`src/rtl/rect_fill_engine.sv`:
```
// Rectangle fill engine: clips a rectangle command to the screen and streams raster-order pixel writes.
// Optional outline mode is compiled in with `define RECT_OUTLINE_EN.
module rect_fill_engine #(
  parameter int H_RES  = 640,
  parameter int V_RES  = 480,
  parameter int ADDR_W = 19
) (
  input  logic              clk_100mhz_buf,
  input  logic              rst,
  input  logic              cmd_valid,
  output logic              cmd_ready,
  input  logic [9:0]        cmd_x,
  input  logic [8:0]        cmd_y,
  input  logic [9:0]        cmd_w,
  input  logic [8:0]        cmd_h,
  input  logic [2:0]        cmd_color,
  input  logic              cmd_outline,
  input  logic              fb_ready,
  output logic              wr_valid,
  output logic [ADDR_W-1:0] Waddr,
  output logic [2:0]        Wdata,
  output logic              busy,
  output logic              done
);

  typedef enum logic [1:0] {IDLE, CLIP, DRAW, DONE} state_t;

  localparam logic [10:0]       H_RES11 = 11'(H_RES);
  localparam logic [9:0]        V_RES10 = 10'(V_RES);
  localparam logic [ADDR_W-1:0] H_STEP  = ADDR_W'(H_RES);

  state_t              state_q, state_d;
  logic [9:0]          cx_q, cx_d, cw_q, cw_d;
  logic [8:0]          cy_q, cy_d, ch_q, ch_d;
  logic [2:0]          color_q, color_d;
  logic [10:0]         x_q, x_d, x1_q, x1_d;
  logic [9:0]          y_q, y_d, y1_q, y1_d;
  logic [ADDR_W-1:0]   row_base_q, row_base_d;
  logic [ADDR_W-1:0]   waddr_q, waddr_d;
  logic [2:0]          wdata_q, wdata_d;
  logic                cmd_ready_q, cmd_ready_d;
  logic                wr_valid_q, wr_valid_d;
  logic                busy_q, busy_d;
  logic                done_q, done_d;

  logic [10:0]         sum_x, x1_c;
  logic [9:0]          sum_y, y1_c;
  logic                empty_c;
  logic [ADDR_W-1:0]   row0_c;
  logic                accept, last_col, last_row;

`ifdef RECT_OUTLINE_EN
  logic outline_q, outline_d;
`else
  logic unused_outline;
  assign unused_outline = cmd_outline;
`endif

  always_comb begin
    state_d    = state_q;
    cx_d       = cx_q;
    cy_d       = cy_q;
    cw_d       = cw_q;
    ch_d       = ch_q;
    color_d    = color_q;
    x_d        = x_q;
    y_d        = y_q;
    x1_d       = x1_q;
    y1_d       = y1_q;
    row_base_d = row_base_q;
    waddr_d    = waddr_q;
    wdata_d    = wdata_q;
`ifdef RECT_OUTLINE_EN
    outline_d  = outline_q;
`endif

    sum_x    = {1'b0, cx_q} + {1'b0, cw_q};
    x1_c     = (sum_x > H_RES11) ? H_RES11 : sum_x;
    sum_y    = {1'b0, cy_q} + {1'b0, ch_q};
    y1_c     = (sum_y > V_RES10) ? V_RES10 : sum_y;
    empty_c  = (cw_q == 10'd0) || (ch_q == 9'd0) ||
               ({1'b0, cx_q} >= H_RES11) || ({1'b0, cy_q} >= V_RES10);
    // y*640 as y*512 + y*128, keeping multipliers out of the address path
    row0_c   = ADDR_W'({cy_q, 9'b0}) + ADDR_W'({cy_q, 7'b0});
    accept   = wr_valid_q && fb_ready;
    last_col = (x_q == x1_q - 11'd1);
    last_row = (y_q == y1_q - 10'd1);

    case (state_q)
      IDLE: begin
        if (cmd_valid) begin
          cx_d    = cmd_x;
          cy_d    = cmd_y;
          cw_d    = cmd_w;
          ch_d    = cmd_h;
          color_d = cmd_color;
`ifdef RECT_OUTLINE_EN
          outline_d = cmd_outline;
`endif
          state_d = CLIP;
        end
      end
      CLIP: begin
        wdata_d = color_q;
        x1_d    = x1_c;
        y1_d    = y1_c;
        if (empty_c) begin
          state_d = DONE;
        end else begin
          row_base_d = row0_c;
          x_d        = {1'b0, cx_q};
          y_d        = {1'b0, cy_q};
          waddr_d    = row0_c + ADDR_W'(cx_q);
          state_d    = DRAW;
        end
      end
      DRAW: begin
        if (accept) begin
          if (last_col) begin
            if (last_row) begin
              state_d = DONE;
            end else begin
              row_base_d = row_base_q + H_STEP;
              x_d        = {1'b0, cx_q};
              y_d        = y_q + 10'd1;
              waddr_d    = row_base_q + H_STEP + ADDR_W'(cx_q);
            end
`ifdef RECT_OUTLINE_EN
          end else if (outline_q && (y_q != {1'b0, cy_q}) && !last_row &&
                       (x_q == {1'b0, cx_q})) begin
            // interior row of an outline: skip straight to the right border
            x_d     = x1_q - 11'd1;
            waddr_d = row_base_q + ADDR_W'(x1_q) - ADDR_W'(1);
`endif
          end else begin
            x_d     = x_q + 11'd1;
            waddr_d = waddr_q + ADDR_W'(1);
          end
        end
      end
      default: state_d = IDLE;
    endcase

    cmd_ready_d = (state_d == IDLE);
    busy_d      = (state_d != IDLE);
    wr_valid_d  = (state_d == DRAW);
    done_d      = (state_d == DONE);
  end

  always_ff @(posedge clk_100mhz_buf or posedge rst) begin
    if (rst) begin
      state_q     <= IDLE;
      cx_q        <= '0;
      cy_q        <= '0;
      cw_q        <= '0;
      ch_q        <= '0;
      color_q     <= '0;
      x_q         <= '0;
      y_q         <= '0;
      x1_q        <= '0;
      y1_q        <= '0;
      row_base_q  <= '0;
      waddr_q     <= '0;
      wdata_q     <= '0;
      cmd_ready_q <= 1'b1;
      wr_valid_q  <= 1'b0;
      busy_q      <= 1'b0;
      done_q      <= 1'b0;
`ifdef RECT_OUTLINE_EN
      outline_q   <= 1'b0;
`endif
    end else begin
      state_q     <= state_d;
      cx_q        <= cx_d;
      cy_q        <= cy_d;
      cw_q        <= cw_d;
      ch_q        <= ch_d;
      color_q     <= color_d;
      x_q         <= x_d;
      y_q         <= y_d;
      x1_q        <= x1_d;
      y1_q        <= y1_d;
      row_base_q  <= row_base_d;
      waddr_q     <= waddr_d;
      wdata_q     <= wdata_d;
      cmd_ready_q <= cmd_ready_d;
      wr_valid_q  <= wr_valid_d;
      busy_q      <= busy_d;
      done_q      <= done_d;
`ifdef RECT_OUTLINE_EN
      outline_q   <= outline_d;
`endif
    end
  end

  assign cmd_ready = cmd_ready_q;
  assign wr_valid  = wr_valid_q;
  assign Waddr     = waddr_q;
  assign Wdata     = wdata_q;
  assign busy      = busy_q;
  assign done      = done_q;

endmodule

```
`config.mk`:
```
export PLATFORM = ihp-sg13g2
export DESIGN_NAME = rect_fill_engine
export DESIGN_NICKNAME = d
export VERILOG_FILES = /design/src/rtl/rect_fill_engine.sv
export SDC_FILE = /design/constraint.sdc
export NUM_CORES = 1
export LEC_CHECK = 0
export BUFFER_PORTS_ARGS = -buffer_cell sg13g2_buf_2
export CORE_ASPECT_RATIO = 0.7
export CORE_UTILIZATION = 50
export DETAILED_ROUTE_END_ITERATION = 7
export PLACE_DENSITY = 0.69
export SKIP_LAST_GASP = 1
export SLEW_MARGIN = 20
export SYNTH_ARGS = -nofsm -noshare
export SYNTH_HDL_FRONTEND = slang
export SYNTH_SLANG_ARGS = --single-unit
```
`constraint.sdc`:
```
create_clock -name clk_100mhz_buf -period 3.9 [get_ports clk_100mhz_buf]
set_clock_uncertainty 0.1 [all_clocks]
set_input_delay 0 -clock clk_100mhz_buf [delete_from_list [all_inputs] [get_ports clk_100mhz_buf]]
set_output_delay 0 -clock clk_100mhz_buf [all_outputs]
set_load 0.02 [all_outputs]
```
==> flow_summary.ini, run 1 <==
[grt]
grt_pass1_wl_um = 49900
grt.overflow.total = 0
grt_max_degree = 17
track_usage = 0.0944
antenna_found_initial = 0
grt_pass1_vias = 7988

[worst_setup_path]
rr_worst_depth = 14
crit_start = x1_q[0]$_DFFE_PP0P_
path_buf_inv = 6
cp_cell_sequence = nor4_1, a221oi_1, nor4_1, nor3_1, nand3b_1, buf_1, inv_1, a21oi_1, buf_1, buf_1, buf_1, o21ai_1, a22oi_1, inv_1
r2r-end = Waddr[14]$_DFFE_PP0P_
critPathMaxStageDelay_ns = 0.33
path_class = register to register
cpMaxStageDelayCell = a21oi_1
start_kind = register
worstPathArrival_ns = 2.94
crit_fanout = 8
cp.required_ns = 4.05
cp_top_family = buffers and inverters
end_kind = register
rr_startpoint = x1_q[0]$_DFFE_PP0P_
crit_top_cell = buf_1
r2r_slack_ns = 1.11

[pwr]
power_uw = 8130
power.share.switching = 0.365
seqPwrFrac = 0.363
p_switching_uw = 2970
combPwrFrac = 0.425
power_leakage_uw = 0.863
pwr-share-clk = 0.211
ir_drop_uv = 16000
power_density_mw_per_mm2 = 454
internal-power_uw = 5160

[route]
dr.pass1.iters = 4
drt_iter0_markers = 391
drc = 0
viasPerCell = 6.30
dr_total_vias = 7731
drt_wl_total_um = 31400
wl_per_cell_um = 25.5
ant_nets = 0

[finish]
diodes = 0
layout-drive-gt1-share = 0.101
nets = 1269
synthToLayoutAreaGrowth_pct = 17.8
final_cell_area_mm2 = 0.0179
instances_no_fill = 1228

[yosys]
syn_area_mm2 = 0.0152
synth_common_cells = o21ai_1 (139), dfrbpq_1 (121), nand2_1 (104), a21oi_1 (83), nor2_1 (72)
yosysUniqueCellTypes = 33
synth_cells = 1063
synthesis.nets = 1109
synth-seq-area-share = 0.390
synth.area.top_cells = dfrbpq_1 (39%), o21ai_1 (8.3%), xnor2_1 (6.0%), mux2_1 (5.6%), nand2_1 (5.0%)
synthFlopType = dfrbpq_1
synth_seq_cells = 121
synth_top_area_share = 0.390
synth.most_common_cell = o21ai_1
yosysWarnings = 1
avgSynthCellArea_um2 = 14.3
yosysTopAreaCell = dfrbpq_1

[placed_design]
dpl_cell_area_mm2 = 0.0156
place.gp.congestion = 0.485
dp.cells = 1124
hpwlAfterDp_um = 23400
io_buffers = 70

[sta]
timing.fmax_mhz = 358
tightest_slew_ns = 0.542
maxSlewHeadroom = 0.784
period_share = 0.716
report.final.setup_viol = 0
setup_tns_ns = 0
slew_violations = 0
drv_fanout = 1
hold_viol_final = 0
period_minus_slack_ns = 2.79
rsz0062_at_grt = false

[clocking]
cts.clk_slew.worst_paths_ns = 0.02
hold_buffers = 48
cts_root_buf = buf_8
clockBufferDepth = 3
clock-sinks = 121
tritoncts = done
clock_latency_ns = 0.37
cts_resized = 0
htree_levels = 5
cts_setup_buffers = 0
cts_inserted_buffers = 49

[floorplan]
die_w_um = 243
core_mm2 = 0.0299
tapCellCount = 0
die_y_um = 181
rows = 38
start_util = 0.509
die-area_mm2 = 0.0440
boundaryPins = 72

[worst_hold_path]
holdCritStartpoint = cmd_h[4]
hold_path.class = input pin to register
hold_depth = 4
min_to = ch_q[4]$_DFFE_PP0P_

[job]
max_cap_viol_count = 0

[status]
failed_checks = max-fanout violations
status = complete, but fails checks
-- power groups by stage --
stage / logic (uW) / clock network [uW] / registers [uW]
6_report: 3460 / 1720 / 2950
5_1_grt: 3830 / 1790 / 3030
4_1_cts: 3430 / 1730 / 2950
3_5_place_dp: 3330 / 0 / 2960
3_3_place_gp: 3280 / 0 / 2950
2_1_floorplan: 2820 / 0 / 2780
-- placed cells by master, fill, tap and decap left out, drive strengths merged --
cell type,n
nand3b,5
or4,1
xor2,22
and4,6
nor2b,16
xnor2,63
nand3,37
inv,65
a21o,16
and2,30
nor2,72
nor3,32
a21oi,84
nor4,15
dfrbpq,121
nand4,11
a221oi,9
buf,202
and3,5
mux2,47
or3,4
nand2b,22
dlygate4sd3,48
or2,15
nand2,104
a22oi,37
o21ai,139
-- sequential cells by signal (all words and copies together) (netlist names) --
| register | count |
|---|---|
| x_q | 11 |
| y_q | 10 |
| cw_q | 10 |
| cmd_ready | 1 |
| busy | 1 |
| cx_q | 10 |
| done | 1 |
| y1_q | 9 |
| state_q | 2 |
| Waddr | 19 |
| color_q | 3 |
| x1_q | 10 |
| ch_q | 9 |
| cy_q | 9 |
| wr_valid | 1 |
| row_base_q | 12 |
| Wdata | 3 |
-- layer usage --
metal / track usage / vias up / routed length (um)
Metal5: 0 / - / 0
Metal4: 0.000782 / 0 / 587
Metal3: 0.176 / 123 / 15900
Metal2: 0.202 / 3550 / 14900
Metal1: - / 4058 / -
-- worst min-delay path: stages --
cell	delay (ns)
dlygate4sd3_1	0.36
buf_2	0.07
nand2_1	0.03
o21ai_1	0.04
-- how the worst max path moves through the flow --
stage	end	slack (ns)	depth (start not counted)
final	Waddr[14]$_DFFE_PP0P_	1.11	14
after global routing	Waddr[14]$_DFFE_PP0P_	0.88	14
after CTS	Waddr[13]$_DFFE_PP0P_	1.15	12
after detailed placement	Waddr[14]$_DFFE_PP0P_	1.16	14
after global placement	Waddr[14]$_DFFE_PP0P_	1.23	14
after floorplan	Waddr[0]$_DFFE_PP0P_	1.52	1
-- cell type report --
class                      instances  area (um2)
clock buffer                      49        1500
inverter                          58         316
clock inverter                     7        38.1
fill                            1621       12000
timing repair buffer             201        2020
sequential                       121        5930
multi-input combinational        792        8090
-- logic make-up after synthesis --
family | synth area share
AO/OA/AOI/OAI | 0.182
AND/OR/NAND/NOR | 0.213
buffers and inverters | 0.0777
flip-flops | 0.390
XOR/XNOR | 0.0812
multiplexers | 0.0561
-- stage by stage --
step,worst slack (ns),util,hold slack [ns]
after detailed placement,1.16,0.522,0.0643
after global routing,0.883,0.600,0.0469
after global placement,1.23,0.522,0.0629
after floorplan,1.52,-,-0.00443
final,1.11,0.600,0.0689
after CTS,1.15,0.600,0.0415
Note: power is estimated with default switching activity, not from simulation.
==> run 2: changes to the inputs <==
==> constraint.sdc (replaced) <==
create_clock -name clk_100mhz_buf -period 2.93 [get_ports clk_100mhz_buf]
set_clock_uncertainty 0.1 [all_clocks]
set_input_delay 0 -clock clk_100mhz_buf [delete_from_list [all_inputs] [get_ports clk_100mhz_buf]]
set_output_delay 0 -clock clk_100mhz_buf [all_outputs]
set_load 0.02 [all_outputs]
==> flow_summary.ini, run 2 (synthesis gave the netlist of run 1 again) <==
[placed_design]
dp.cells = 1125
io_buffers = 70
hpwlAfterDp_um = 23800
place.gp.congestion = 0.488
dp_slack_ns = 0.553

[worst_setup_path]
start_kind = register
worstPathArrival_ns = 2.57
crit_fanout = 8
path_class = register to register
cp.required_ns = 3.06
rr_startpoint = x1_q[0]$_DFFE_PP0P_
end_kind = register
crit_start = x1_q[0]$_DFFE_PP0P_

[grt]
grt.overflow.total = 0
grtUsagemetal2 = 0.207
grt_pass1_vias = 8006
top_usage_layer = Metal2
track_usage = 0.0967
antenna_found_initial = 0
grt_pass1_wl_um = 51000
grt_max_degree = 17
metal3_usage = 0.180
grtUsagemetal4 = 0.000195

[clocking]
cts_root_buf = buf_8
cts_inserted_buffers = 49
cts_setup_buffers = 0
tritoncts = done
clockBufferDepth = 3
clock_latency_ns = 0.37
clock-sinks = 121
cts.clk_slew.worst_paths_ns = 0.02
htree_levels = 5

[status]
status = complete, but fails checks
failed_checks = max-fanout violations

[sta]
period_minus_slack_ns = 2.44
maxSlewHeadroom = 0.823
tightest_slew_ns = 0.443
timing.fmax_mhz = 410
slew_violations = 0
layout_setup_ws_ns = 0.493
hold_viol_final = 0
setup_tns_ns = 0
drv_fanout = 1
period_share = 0.832
rsz0062_at_grt = false
report.final.setup_viol = 0

[finish]
diodes = 0
nets = 1268
synthToLayoutAreaGrowth_pct = 17.7
final_cell_mix = o21ai_1 (139), dfrbpq_1 (121), nand2_1 (104), a21oi_1 (83), buf_1 (80)
final_core_util = 0.599
layout_commonest_cell = o21ai_1
layout-drive-gt1-share = 0.104
instances_no_fill = 1227
largest_reg_flops = 19

[floorplan]
tapCellCount = 0
die_w_um = 243
rows = 38
boundaryPins = 72
core_mm2 = 0.0299
die-area_mm2 = 0.0440
die_y_um = 181
start_util = 0.509

[worst_hold_path]
hold_path.class = input pin to register
holdCritStartpoint = cmd_y[4]

[route]
drt_wl_total_um = 31800
dr_total_vias = 7777
drc = 0
viasPerCell = 6.34
drt-metal2-wl_um = 15000
wl_per_cell_um = 25.9
dr.pass1.iters = 5
dr_wl_metal4_um = 714
ant_nets = 0
drt_iter0_markers = 356
wl_metal3_um = 16100

[pwr]
ir_drop_uv = 22800
power_uw = 10800
power_leakage_uw = 0.871
power_density_mw_per_mm2 = 605

[job]
max_cap_viol_count = 0
run 2: cell count changes in the layout (fill, tap and decap cells not counted), sizes merged:
cell and delta:
buf +1, dlygate4sd3 -2
run 2: through the flow:
stage | instance area (um2) | hold WS, ns
after floorplan | 15200 | -0.00443
after global placement | 15600 | 0.0634
after detailed placement | 15600 | 0.0667
after CTS | 17900 | 0.0390
after global routing | 17900 | 0.0586
final | 17900 | 0.0725
run 2: worst max-delay path, cell delays in order (launching register included):
cell and delay [ns]:
dfrbpq_1 0.22, or4_1 0.29, nor4_2 0.20, mux2_1 0.21
nor3_1 0.09, nand3b_1 0.22, inv_1 0.22, and2_1 0.19
or2_1 0.20, buf_1 0.21, o21ai_1 0.10, o21ai_1 0.05
run 2: worst paths after layout:
kind	endpoint	depth (start not counted)	slack [ns]
min in group asynchronous	Waddr[12]$_DFFE_PP0P_	3	0.36
max	Waddr[16]$_DFFE_PP0P_	11	0.49
max reg2reg	Waddr[16]$_DFFE_PP0P_	11	0.49
max in group asynchronous	Wdata[2]$_DFFE_PP0P_	7	1.53
min	cy_q[4]$_DFFE_PP0P_	4	0.07
min reg2reg	Waddr[3]$_DFFE_PP0P_	2	0.20
run 2: layer usage:
| metal | share of wire | vias up |
|---|---|---|
| Metal1 | - | 4054 |
| Metal4 | 0.022 | 2 |
| Metal3 | 0.51 | 165 |
| Metal5 | 0.00035 | - |
| Metal2 | 0.47 | 3556 |
run 2: cell type report:
cell class	count	area (um2)
Clock inverter	7	38.1
Sequential cell	121	5930
Inverter	58	316
Clock buffer	49	1500
Fill cell	1576	12000
Multi-Input combinational cell	792	8090
Timing Repair Buffer	200	2010
run 2: where the power goes:
group	internal, uW	total (uW)	switching (uW)
clock network	1620	2270	648
registers	3320	3940	618
logic	1920	4610	2690
total	6860	10800	3960
run 2: what timing repair did:
action / 4_1_cts / 5_1_grt
hold buffers: 46 / 0
resized for setup: 0 / 0
hold endpoints to repair: 46 / 0
==> run 3: changes to the inputs <==
--- a/config.mk
+++ b/config.mk
@@ -9,7 +9,7 @@
 export CORE_ASPECT_RATIO = 0.7
 export CORE_UTILIZATION = 50
 export DETAILED_ROUTE_END_ITERATION = 7
-export PLACE_DENSITY = 0.69
+export PLACE_DENSITY = 0.72
 export SKIP_LAST_GASP = 1
 export SLEW_MARGIN = 20
 export SYNTH_ARGS = -nofsm -noshare
==> constraint.sdc (replaced) <==
create_clock -name clk_100mhz_buf -period 2.2 [get_ports clk_100mhz_buf]
set_clock_uncertainty 0.1 [all_clocks]
set_input_delay 0 -clock clk_100mhz_buf [delete_from_list [all_inputs] [get_ports clk_100mhz_buf]]
set_output_delay 0 -clock clk_100mhz_buf [all_outputs]
set_load 0.02 [all_outputs]
==> flow_summary.ini, run 3 (synthesis gave the netlist of run 1 again) <==
[route]
ant_nets = 0
wl_metal3_um = 16000
viasPerCell = 6.31
drt_wl_total_um = 32500
dr_wl_metal4_um = 942
dr_total_vias = 7980
wl_per_cell_um = 25.7
dr.pass1.iters = 5
drt_iter0_markers = 380
drc = 0
drt-metal2-wl_um = 15500

[worst_setup_path]
r2r_slack_ns = 0.12
path_class = register to register
worstPathArrival_ns = 2.22
start_kind = register
cp.required_ns = 2.34
crit_fanout = 6
rr_worst_depth = 13
rr_startpoint = x1_q[0]$_DFFE_PP0P_
end_kind = register
crit_start = x1_q[0]$_DFFE_PP0P_

[grt]
grt_pass1_wl_um = 51800
grt_max_degree = 17
grt.overflow.total = 0
grt_pass1_vias = 8199
track_usage = 0.0986
antenna_found_initial = 0

[job]
max_cap_viol_count = 0

[sta]
maxSlewHeadroom = 0.890
timing.fmax_mhz = 481
period_minus_slack_ns = 2.08
hold_viol_final = 0
period_share = 0.946
drv_fanout = 1
tightest_slew_ns = 0.275
slew_violations = 0
report.final.setup_viol = 0

[finish]
final_cell_mix = o21ai_1 (139), dfrbpq_1 (121), nand2_1 (104), buf_1 (103), buf_2 (85)
synthToLayoutAreaGrowth_pct = 20.1
layout_commonest_cell = o21ai_1
fillCellCount = 1543
instances_no_fill = 1265
diodes = 0
layout-drive-gt1-share = 0.119
nets = 1306
largest_reg_flops = 19

[pwr]
power_density_mw_per_mm2 = 804
ir_drop_uv = 15000
power_leakage_uw = 0.860
power_uw = 14700

[status]
failed_checks = max-fanout violations
status = complete, but fails checks

[clocking]
clockBufferDepth = 3
clock_latency_ns = 0.37
tritoncts = done
cts_root_buf = buf_8
htree_levels = 5
clock-sinks = 121
cts.clk_slew.worst_paths_ns = 0.03
cts_inserted_buffers = 49

[floorplan]
die-area_mm2 = 0.0440
die_w_um = 243
boundaryPins = 72
start_util = 0.509
die_y_um = 181
tapCellCount = 0
rows = 38
core_mm2 = 0.0299

[worst_hold_path]
hold_depth = 4
holdCritStartpoint = cmd_y[4]
hold_path.class = input pin to register

[placed_design]
dp.cells = 1157
hpwlAfterDp_um = 24500
io_buffers = 70
place.gp.congestion = 0.485
-- run 3: layer usage --
| layer | share of wire | track usage | up-vias |
|---|---|---|---|
| Metal2 | 0.48 | 0.216 | 3649 |
| Metal5 | 0 | 0 | - |
| Metal3 | 0.49 | 0.180 | 193 |
| Metal1 | - | - | 4138 |
| Metal4 | 0.029 | 0.000586 | 0 |
-- run 3: cell type report --
class,instances,area (um2),share of cell area
clock buffer,49,1500,0.0824
clock inverter,7,38.1,0.00209
inverter,58,318,0.0174
multi-input combinational,792,8130,0.445
sequential,121,5930,0.325
timing repair buffer,238,2340,0.128
-- run 3: through the flow --
stage / hold slack, ns / worst slack [ns] / TNS (ns) / cell area [um2] / utilization
final: 0.0690 / 0.119 / 0 / 18300 / 0.611
after floorplan: -0.00443 / 0.227 / 0 / 15200 / -
after global routing: 0.0493 / -0.0258 / -0.151 / 18300 / 0.611
after detailed placement: 0.0639 / 0.0993 / 0 / 15900 / 0.532
after global placement: 0.0629 / 0.185 / 0 / 15900 / 0.532
after CTS: 0.0435 / 0.0783 / 0 / 18100 / 0.608
-- run 3: worst paths after layout --
kind	to
worst max-delay path	Waddr[2]$_DFFE_PP0P_
worst min-delay path	cy_q[4]$_DFFE_PP0P_
worst max register to register	Waddr[2]$_DFFE_PP0P_
worst min register to register	Waddr[3]$_DFFE_PP0P_
max in group asynchronous	cw_q[4]$_DFFE_PP0P_
min in group asynchronous	x_q[3]$_DFFE_PP0P_
-- run 3: critical path, stage by stage (launching register included) --
cell,delay [ns]
dfrbpq_1,0.23
or4_1,0.26
buf_1,0.12
nor4_1,0.16
nor4_1,0.10
nor3_1,0.13
nand3b_1,0.11
buf_4,0.10
inv_1,0.08
and2_1,0.15
or2_1,0.10
buf_1,0.14
o21ai_1,0.09
a22oi_1,0.09
-- run 3: report_power, final --
group	total (uW)	switching, uW	internal, uW
Combinational	6450	3710	2740
Sequential	5200	784	4420
Clock	3030	868	2160
Total	14700	5360	9320
-- run 3: what timing repair did --
item | CTS | global route
setup endpoints to repair | 0 | 54
setup buffers | 0 | 7
hold buffers | 45 | 0
hold endpoints to repair | 51 | 0
gates resized for setup | 0 | 9
